`src/rtl/mem_arbiter.sv`:
```
// Single-port RAM arbiter between instruction fetch and data access.
// Data wins by default; a pending fetch is forced ahead after STARVE_MAX data grants.
module mem_arbiter #(
  parameter int STARVE_MAX = 4
) (
  input  logic        CLK,
  input  logic        nRST,
  input  logic        iREN,
  input  logic [31:0] iaddr,
  output logic        iwait,
  output logic [31:0] iload,
  input  logic        dREN,
  input  logic        dWEN,
  input  logic [31:0] daddr,
  input  logic [31:0] dstore,
  output logic        dwait,
  output logic [31:0] dload,
  output logic        ramREN,
  output logic        ramWEN,
  output logic [31:0] ramaddr,
  output logic [31:0] ramstore,
  input  logic [31:0] ramload,
  input  logic        ram_ready
);

  localparam int CW = (STARVE_MAX < 1) ? 1 : $clog2(STARVE_MAX + 1);
  localparam logic [CW-1:0] SMAX = CW'(STARVE_MAX);

  typedef enum logic [1:0] {
    IDLE  = 2'd0,
    DSERV = 2'd1,
    ISERV = 2'd2
  } state_t;

  state_t          r_state;
  logic [CW-1:0]   r_starve_cnt;
  logic            r_ramREN;
  logic            r_ramWEN;
  logic [31:0]     r_ramaddr;
  logic [31:0]     r_ramstore;

  logic w_ireq;
  logic w_dreq;
  logic w_starved;
  logic w_grant_i;
  logic w_grant_d;

  assign w_ireq    = iREN;
  assign w_dreq    = dREN | dWEN;
  assign w_starved = w_ireq & (r_starve_cnt >= SMAX);
  assign w_grant_i = w_starved | (w_ireq & ~w_dreq);
  assign w_grant_d = ~w_starved & w_dreq;

  // Arbitration FSM; RAM outputs are latched at grant so requesters may change inputs mid-service.
  always_ff @(posedge CLK or negedge nRST) begin
    if (!nRST) begin
      r_state      <= IDLE;
      r_starve_cnt <= {CW{1'b0}};
      r_ramREN     <= 1'b0;
      r_ramWEN     <= 1'b0;
      r_ramaddr    <= 32'd0;
      r_ramstore   <= 32'd0;
    end else begin
      case (r_state)
        IDLE: begin
          if (w_grant_i) begin
            r_state      <= ISERV;
            r_ramREN     <= 1'b1;
            r_ramWEN     <= 1'b0;
            r_ramaddr    <= iaddr;
            r_ramstore   <= 32'd0;
            r_starve_cnt <= {CW{1'b0}};
          end else if (w_grant_d) begin
            r_state    <= DSERV;
            r_ramREN   <= ~dWEN;
            r_ramWEN   <= dWEN;
            r_ramaddr  <= daddr;
            r_ramstore <= dstore;
            if (!iREN) begin
              r_starve_cnt <= {CW{1'b0}};
            end else if (r_starve_cnt != SMAX) begin
              r_starve_cnt <= r_starve_cnt + CW'(1);
            end else begin
              r_starve_cnt <= r_starve_cnt;
            end
          end else if (!iREN) begin
            r_starve_cnt <= {CW{1'b0}};
          end else begin
            r_starve_cnt <= r_starve_cnt;
          end
        end
        DSERV, ISERV: begin
          if (ram_ready) begin
            r_state    <= IDLE;
            r_ramREN   <= 1'b0;
            r_ramWEN   <= 1'b0;
            r_ramaddr  <= 32'd0;
            r_ramstore <= 32'd0;
          end else begin
            r_state <= r_state;
          end
        end
        default: begin
          r_state    <= IDLE;
          r_ramREN   <= 1'b0;
          r_ramWEN   <= 1'b0;
          r_ramaddr  <= 32'd0;
          r_ramstore <= 32'd0;
        end
      endcase
    end
  end

  assign ramREN   = r_ramREN;
  assign ramWEN   = r_ramWEN;
  assign ramaddr  = r_ramaddr;
  assign ramstore = r_ramstore;

  // Wait drops only in the completing cycle of the requester's own service.
  assign iwait = w_ireq & ~((r_state == ISERV) & ram_ready);
  assign dwait = w_dreq & ~((r_state == DSERV) & ram_ready);
  assign iload = (r_state == ISERV) ? ramload : 32'd0;
  assign dload = (r_state == DSERV) ? ramload : 32'd0;

endmodule
```
`config.mk`:
```
export PLATFORM = ihp-sg13g2
export DESIGN_NAME = mem_arbiter
export DESIGN_NICKNAME = d
export VERILOG_FILES = /design/src/rtl/mem_arbiter.sv
export SDC_FILE = /design/constraint.sdc
export NUM_CORES = 1
export LEC_CHECK = 0
export ABC_AREA = 1
export BUFFER_PORTS_ARGS = -buffer_cell sg13g2_buf_2
export CORE_ASPECT_RATIO = 2
export CORE_UTILIZATION = 46
export DETAILED_ROUTE_END_ITERATION = 8
export GPL_ROUTABILITY_DRIVEN = 0
export MAX_ROUTING_LAYER = Metal4
export PLACE_DENSITY = 0.82
export SETUP_SLACK_MARGIN = 0.3
export SLEW_MARGIN = 10
export SYNTH_ARGS = -nofsm -noshare
export SYNTH_HDL_FRONTEND = slang
export SYNTH_SLANG_ARGS = --single-unit
```
`constraint.sdc`:
```
create_clock -name CLK -period 1 [get_ports CLK]
set_input_delay 0.1 -clock CLK [delete_from_list [all_inputs] [get_ports CLK]]
set_output_delay 0.1 -clock CLK [all_outputs]
set_load 0.02 [all_outputs]
```
==> impl_metrics.json, run 1 <==
{
  "cts_sinks": 71,
  "ys_top_cells_by_count": "170 x nand2_1, 71 x dfrbpq_1, 68 x nor2_1",
  "synth_seq_area_share_pct": 47.4,
  "postGrtWorstEndpoint": "r_state[0]$_DFFE_PN0P_/D",
  "status": "aborted with a tool error",
  "worst-ep-kind": "register data pin",
  "synth_ff_type": "dfrbpq_1",
  "ys_types": 17,
  "die_x_um": 124,
  "synthTopCellsByArea": "dfrbpq_1 47%, nand2_1 17%, nand3_1 8.0%",
  "firstError": "[ERROR DPL-0038] Utilization greater than 100%, impossible to legalize",
  "cts_buffers": 17,
  "num_rows": 46,
  "io_pins": 266,
  "synth_fp_nets": 680,
  "root_buffer": "buf_8",
  "h-tree-depth": 4,
  "clockBufferDepth": 2,
  "grt_start_max_net_pins": 17,
  "synth_top_area_share_pct": 47.4,
  "haltStage": "global routing (5_1_grt)",
  "synth_seq_cells": 71,
  "synth_area_sq_um": 7340,
  "yosys_warnings": 1,
  "initial_core_util_pct": 47.6,
  "syn_inst": 546,
  "io_buffers": 265,
  "synth_top_cell_by_area": "dfrbpq_1",
  "syn_avg_cell_area_sq_um": 13.4,
  "yosysMostFrequentCell": "nand2_1",
  "die-height_um": 214,
  "dp.final_hpwl_um": 20900
}
## per-stage QoR
stage | area (sq um) | setup slack (ns) | hold slack (ns) | TNS, ns | std cells
2_1_floorplan | 7820 | 0.107 | 0.197 | 0 | 546
3_3_place_gp | 10800 | -0.0339 | 0.278 | -0.292 | 886
3_5_place_dp | 10800 | -0.176 | 0.280 | -2.74 | 887
4_1_cts | 14700 | -0.0992 | 0.00521 | -9.04 | 968
## kinds of logic after synthesis
kind of cell | share of synthesized area (%)
AND/OR/NAND/NOR | 37.1
buffers and inverters | 10.1
flip-flops | 47.4
AO/OA/AOI/OAI | 5.36
## timing repair
action / in CTS
gates cloned: 0
hold buffers: 27
setup endpoints to repair: 181
gates resized for setup: 286
pin swaps: 47
setup buffers: 22
hold endpoints to repair: 27
==> run 2, diff against run 1 <==
- CORE_ASPECT_RATIO: 2 -> unset
- CORE_UTILIZATION: 46 -> 40
- MAX_ROUTING_LAYER: Metal4 -> unset
- PLACE_DENSITY: 0.82 -> unset
- PLACE_DENSITY_LB_ADDON: unset -> 0.15
- SETUP_SLACK_MARGIN: 0.3 -> unset
==> impl_metrics.json, run 2 <==
{
  "io_pins": 266,
  "synth_fp_nets": 680,
  "synthTopCellsByArea": "dfrbpq_1 47%, nand2_1 17%, nand3_1 8.0%",
  "rsz0062_at_grt": "yes",
  "yosys_warnings": 1,
  "die_x_um": 170,
  "synth_top_cell_by_area": "dfrbpq_1",
  "die_area_sq_um": 29100,
  "cts_buffers": 17,
  "stdcell_count": 950,
  "finalInstanceArea_sq_um": 13500,
  "num_rows": 35,
  "p_sw_mw": 5.36,
  "h-tree-depth": 4,
  "clockBufferDepth": 2,
  "layout_commonest_cell": "buf_2",
  "routedWlPerCell_um": 28.5,
  "ys_types": 17,
  "wl_metal2_um": 15000,
  "antenna_left": 0,
  "nWellTaps": 0,
  "pwr-share-seq_pct": 37.1,
  "pwr-share-comb_pct": 50.6,
  "drtIter0Drc": 355,
  "wl_metal4_um": 1570,
  "cpMaxStageDelayCell": "dfrbpq_2",
  "root_buffer": "buf_4",
  "initial_core_util_pct": 41.1,
  "holdPathEnd": "ramaddr[19]",
  "final_cell_mix": "256 x buf_2, 154 x nand2_1, 90 x buf_8",
  "slew_headroom_pct": 91.2,
  "powerDensity_nw_per_um2": 1230,
  "r2r_start": "r_state[1]",
  "io_buffers": 265,
  "switching_share_pct": 32.3,
  "cts_sinks": 71,
  "postPlaceCellArea_sq_um": 10400,
  "hold_start": "daddr[19]",
  "finalWirelength_um": 27100,
  "start_kind": "register",
  "dr_total_vias": 5224,
  "finalSetupViolations": 132,
  "final_nets": 1077,
  "critical_path_class": "register to output pin",
  "worstMarginPinSlew_ns": 0.222,
  "clock_skew_ns": 0.00329,
  "core_sq_um": 17800,
  "drt_first_pass_iters": 4,
  "p_clk_share_pct": 12.3,
  "grt_use_total_pct": 11.4,
  "placed_cells": 872,
  "r2r-end": "ramstore[30]",
  "internal-power_mw": 11.2,
  "syn_avg_cell_area_sq_um": 13.4,
  "area_delta_synth_final_pct": 84.4,
  "dp.final_hpwl_um": 18400,
  "reg2reg_slack_ns": -0.18,
  "crit_path_end_kind": "output pin",
  "crit_required_ns": 0.90,
  "critPathMaxStageDelay_ns": 0.21,
  "setup-tns-final_ns": -12.12,
  "grt_pass1_vias": 5254,
  "hold_ws_ns": 0.0235,
  "dp_slack_ns": -0.0988,
  "metal3_length_um": 10600,
  "cts_tree": "built",
  "synth_ff_type": "dfrbpq_1",
  "syn_inst": 546,
  "finish.utilization_pct": 75.9,
  "synth_top_area_share_pct": 47.4,
  "overflow": 0,
  "layout-drive-gt1-share_pct": 49.8,
  "cts.clk_slew.worst_paths_ns": 0.03,
  "antenna_cells": 0,
  "status": "finished with violations",
  "violations": "fanout limit, setup timing",
  "cp_cell_sequence": "inv_2 > nor2_2 > buf_8 > inv_16 > buf_16 > nor2_2 > buf_8",
  "grt_start_max_net_pins": 17,
  "leakage_nw": 427,
  "synth_seq_area_share_pct": 47.4,
  "path_max_fanout": 7,
  "slew_viol_final": 0,
  "grt_pass1_wl_um": 37500,
  "drcViolationCount": 0,
  "ir_drop_mv": 39.2,
  "yosysMostFrequentCell": "nand2_1",
  "reg2regPathDepth": 8,
  "clock.fmax_mhz": 840,
  "fin_crit_ns": 1.19,
  "cap_violations": 0,
  "antenna_found_initial": 0,
  "clock_latency_ns": 0.33,
  "total_power_mw": 16.6,
  "layout_setup_ws_ns": -0.190,
  "synth_area_sq_um": 7340,
  "die-height_um": 170,
  "arrival_ns": 1.09,
  "synth_seq_cells": 71,
  "hold_viol_final": 0,
  "holdPathStages": 5,
  "via_per_inst": 5.50,
  "hold_class": "input pin to register",
  "fin_crit_sh_pct": 119,
  "ys_top_cells_by_count": "170 x nand2_1, 71 x dfrbpq_1, 68 x nor2_1",
  "drv_fanout": 1
}
[run 2: final cells by class]
type,count,area (sq um)
Clock buffer,17,392
Clock inverter,9,49.0
Fill cell,770,4300
Inverter,45,327
Multi-Input combinational cell,384,3440
Sequential cell,71,3480
Timing Repair Buffer,424,5850
[run 2: critical path, delay by kind of cell (launching register included)]
kind	cells	cell delay, ns
DFF	1	0.21
buffers and inverters	5	0.37
and+or+nand+nor	2	0.18
[run 2: worst max-delay path by stage]
| stage | from | endpoint | slack (ns) | depth (start not counted) |
|---|---|---|---|---|
| after floorplan | r_starve_cnt[2] | ramstore[24] | 0.08 | 9 |
| after global placement | dWEN | ramstore[9] | -0.04 | 10 |
| after detailed placement | dWEN | ramstore[11] | -0.1 | 10 |
| after CTS | r_state[0] | dload[11] | -0.12 | 7 |
| after global routing | r_state[0] | dload[20] | -0.26 | 7 |
| final | r_state[0] | dload[20] | -0.19 | 7 |
[run 2: kinds of logic (layout without fill, tap and decap cells)]
logic type             count (synthesis)  after routing  share of synthesized area [%]
DFF                                   71             71                           47.4
buffers and inverters                 91            495                           10.1
AOI/OAI and AO/OA                     43             43                           5.36
and+or+nand+nor                      341            341                           37.1
[run 2: what timing repair did]
item	in CTS	in global routing
hold buffers	32	0
endpoints found under the setup margin	122	137
hold endpoints to repair	32	0
resized for setup	181	70
pin swaps	23	68
setup buffers	14	7
[run 2: power by group through the flow]
stage	Sequential, mW	Combinational, mW	Clock (mW)
4_1_cts	6.12	7.56	2.09
3_3_place_gp	6.11	5.62	0
5_1_grt	6.25	8.92	2.21
2_1_floorplan	6.70	2.35	0
3_5_place_dp	6.14	5.70	0
6_report	6.15	8.39	2.05
[run 2: layer usage]
layer	vias up	part of all wire, %	track usage, %
Metal1	2615	-	-
Metal2	2410	55	30.3
Metal3	197	39	16.7
Metal4	2	5.8	0.0629
Metal5	-	0.015	0
(Power assumes the default switching activity.)
==> run 3, diff against run 2 <==
- CELL_PAD_IN_SITES_DETAIL_PLACEMENT: unset -> 1
- CELL_PAD_IN_SITES_GLOBAL_PLACEMENT: unset -> 1
- CORE_UTILIZATION: 40 -> 33
- PLACE_DENSITY: unset -> 0.95
- PLACE_DENSITY_LB_ADDON: 0.15 -> unset
==> impl_metrics.json, run 3 (synthesized netlist as in run 2, its figures left out) <==
{
  "status": "finished with violations",
  "violations": "fanout limit, setup timing",
  "area_delta_synth_final_pct": 102,
  "grt_pass1_wl_um": 43800,
  "hold_ws_ns": 0.0130,
  "cap_violations": 0,
  "crit_required_ns": 1.14,
  "finalWirelength_um": 35200,
  "final_cell_mix": "242 x buf_2, 99 x nand2_1, 82 x buf_8",
  "placed_cells": 876,
  "core_sq_um": 21900,
  "switching_share_pct": 32.3,
  "nWellTaps": 0,
  "finalInstanceArea_sq_um": 14800,
  "root_buffer": "buf_8",
  "clock.fmax_mhz": 814,
  "dp.final_hpwl_um": 20900,
  "cts_tree": "built",
  "antenna_left": 0,
  "pwr-share-comb_pct": 52.1,
  "metal3_length_um": 13900,
  "p_clk_share_pct": 17.1,
  "stdcell_count": 949,
  "slew_headroom_pct": 89.9,
  "wl_metal2_um": 19300,
  "drtIter0Drc": 528,
  "grt_use_total_pct": 11.7,
  "rsz0062_at_grt": "yes",
  "via_per_inst": 6.04,
  "dp_slack_ns": -0.171,
  "die_area_sq_um": 33900,
  "antenna_cells": 0,
  "io_buffers": 265,
  "pwr-share-seq_pct": 30.8,
  "multi_input_area_sq_um": 3650,
  "powerDensity_nw_per_um2": 1370,
  "cts_buffers": 17,
  "crit_path_end_kind": "register",
  "critical_path_class": "register to register",
  "cp_cell_sequence": "buf_1 > nor2_2 > buf_1 > o21ai_1 > nand2_2 > buf_8 > buf_16 > buf_16 > o21ai_1",
  "grt_start_max_net_pins": 17,
  "final_nets": 1076,
  "path_max_fanout": 8,
  "fin_crit_ns": 1.23,
  "slew_viol_final": 0,
  "critPathMaxStageDelay_ns": 0.22,
  "routedWlPerCell_um": 37.1,
  "clockBufferDepth": 2,
  "fin_crit_sh_pct": 123,
  "overflow": 0,
  "num_rows": 39,
  "layout_commonest_cell": "buf_2",
  "cts.clk_slew.worst_paths_ns": 0.03,
  "critPathTopFamily": "buffers and inverters",
  "fillCellCount": 1369,
  "cts_sinks": 71,
  "hold_class": "input pin to register",
  "wl_metal4_um": 1950,
  "die_x_um": 184,
  "p_sw_mw": 6.57,
  "postPlaceCellArea_sq_um": 10600,
  "dr_total_vias": 5735,
  "leakage_nw": 526,
  "start_kind": "register",
  "h-tree-depth": 4,
  "layout-drive-gt1-share_pct": 56.9,
  "cpMaxStageDelayCell": "dfrbpq_2",
  "crit_buf_inv": 5,
  "hold_viol_final": 0,
  "drt_first_pass_iters": 5,
  "drcViolationCount": 0,
  "arrival_ns": 1.37,
  "worstMarginPinSlew_ns": 0.254,
  "die-height_um": 184,
  "drv_fanout": 1,
  "grt_pass1_vias": 5401,
  "io_pins": 266,
  "internal-power_mw": 13.8,
  "regArea_sq_um": 3480,
  "clock_skew_ns": 0.00843,
  "layout_setup_ws_ns": -0.229,
  "finalSetupViolations": 136,
  "clock_latency_ns": 0.30,
  "antenna_found_initial": 0,
  "ir_drop_mv": 21.8,
  "initial_core_util_pct": 33.5
}
run 3: what timing repair did:
action                     in CTS  in global routing
resized for setup             197                154
hold endpoints to repair       22                  0
hold buffers                   22                  0
pin swaps                      65                 42
setup endpoints to repair     128                137
setup buffers                  12                 14
run 3: per-layer routing:
layer	track usage [%]	part of all wire [%]
Metal5	0	0.011
Metal4	0.185	5.5
Metal3	16.3	39
Metal2	32.1	55
run 3: final cells by class:
| type | count | share of cell area [%] |
|---|---|---|
| Timing Repair Buffer | 423 | 44.2 |
| Multi-Input combinational cell | 384 | 24.6 |
| Sequential cell | 71 | 23.5 |
| Clock buffer | 17 | 5.05 |
| Inverter | 45 | 2.36 |
| Clock inverter | 9 | 0.330 |
run 3: path summary, 6_finish.rpt:
| path | from | end | slack [ns] | cells after the start |
|---|---|---|---|---|
| min | dstore[6] | ramstore[6] | 0.01 | 3 |
| max | r_state[1] | ramstore[5] | -0.23 | 9 |
| min reg2reg | ramstore[9] | ramstore[9] | 0.29 | 2 |
| min in group asynchronous | nRST | ramaddr[6] | 0.08 | 1 |
| max reg2reg | r_state[1] | ramstore[5] | -0.23 | 9 |
| max in group asynchronous | nRST | r_starve_cnt[0] | 0.59 | 3 |
run 3: worst reg2reg max path, stage delays in order, from the launching register on:
cell and delay, ns:
dfrbpq_2 0.22, buf_1 0.09, nor2_2 0.04, buf_1 0.07, o21ai_1 0.11, nand2_2 0.13
buf_8 0.13, buf_16 0.09, buf_16 0.08, o21ai_1 0.12
run 3: power groups by stage:
stage / Clock [mW] / Sequential [mW] / Combinational, mW
finish: 3.48 / 6.27 / 10.6
global route: 3.63 / 6.37 / 11.1
CTS: 3.46 / 6.16 / 8.29
detailed placement: 0 / 6.12 / 6.04
global placement: 0 / 6.09 / 5.85
floorplan: 0 / 6.70 / 2.35
run 3: stage by stage:
stage | setup TNS (ns) | power [mW] | util (%)
2_1_floorplan | 0 | 9.05 | -
5_1_grt | -24.76 | 21.1 | 67.6
6_report | -19.35 | 20.4 | 67.6
3_5_place_dp | -4.66 | 12.2 | 48.3
4_1_cts | -7.93 | 17.9 | 60.5
3_3_place_gp | -0.533 | 11.9 | 48.2
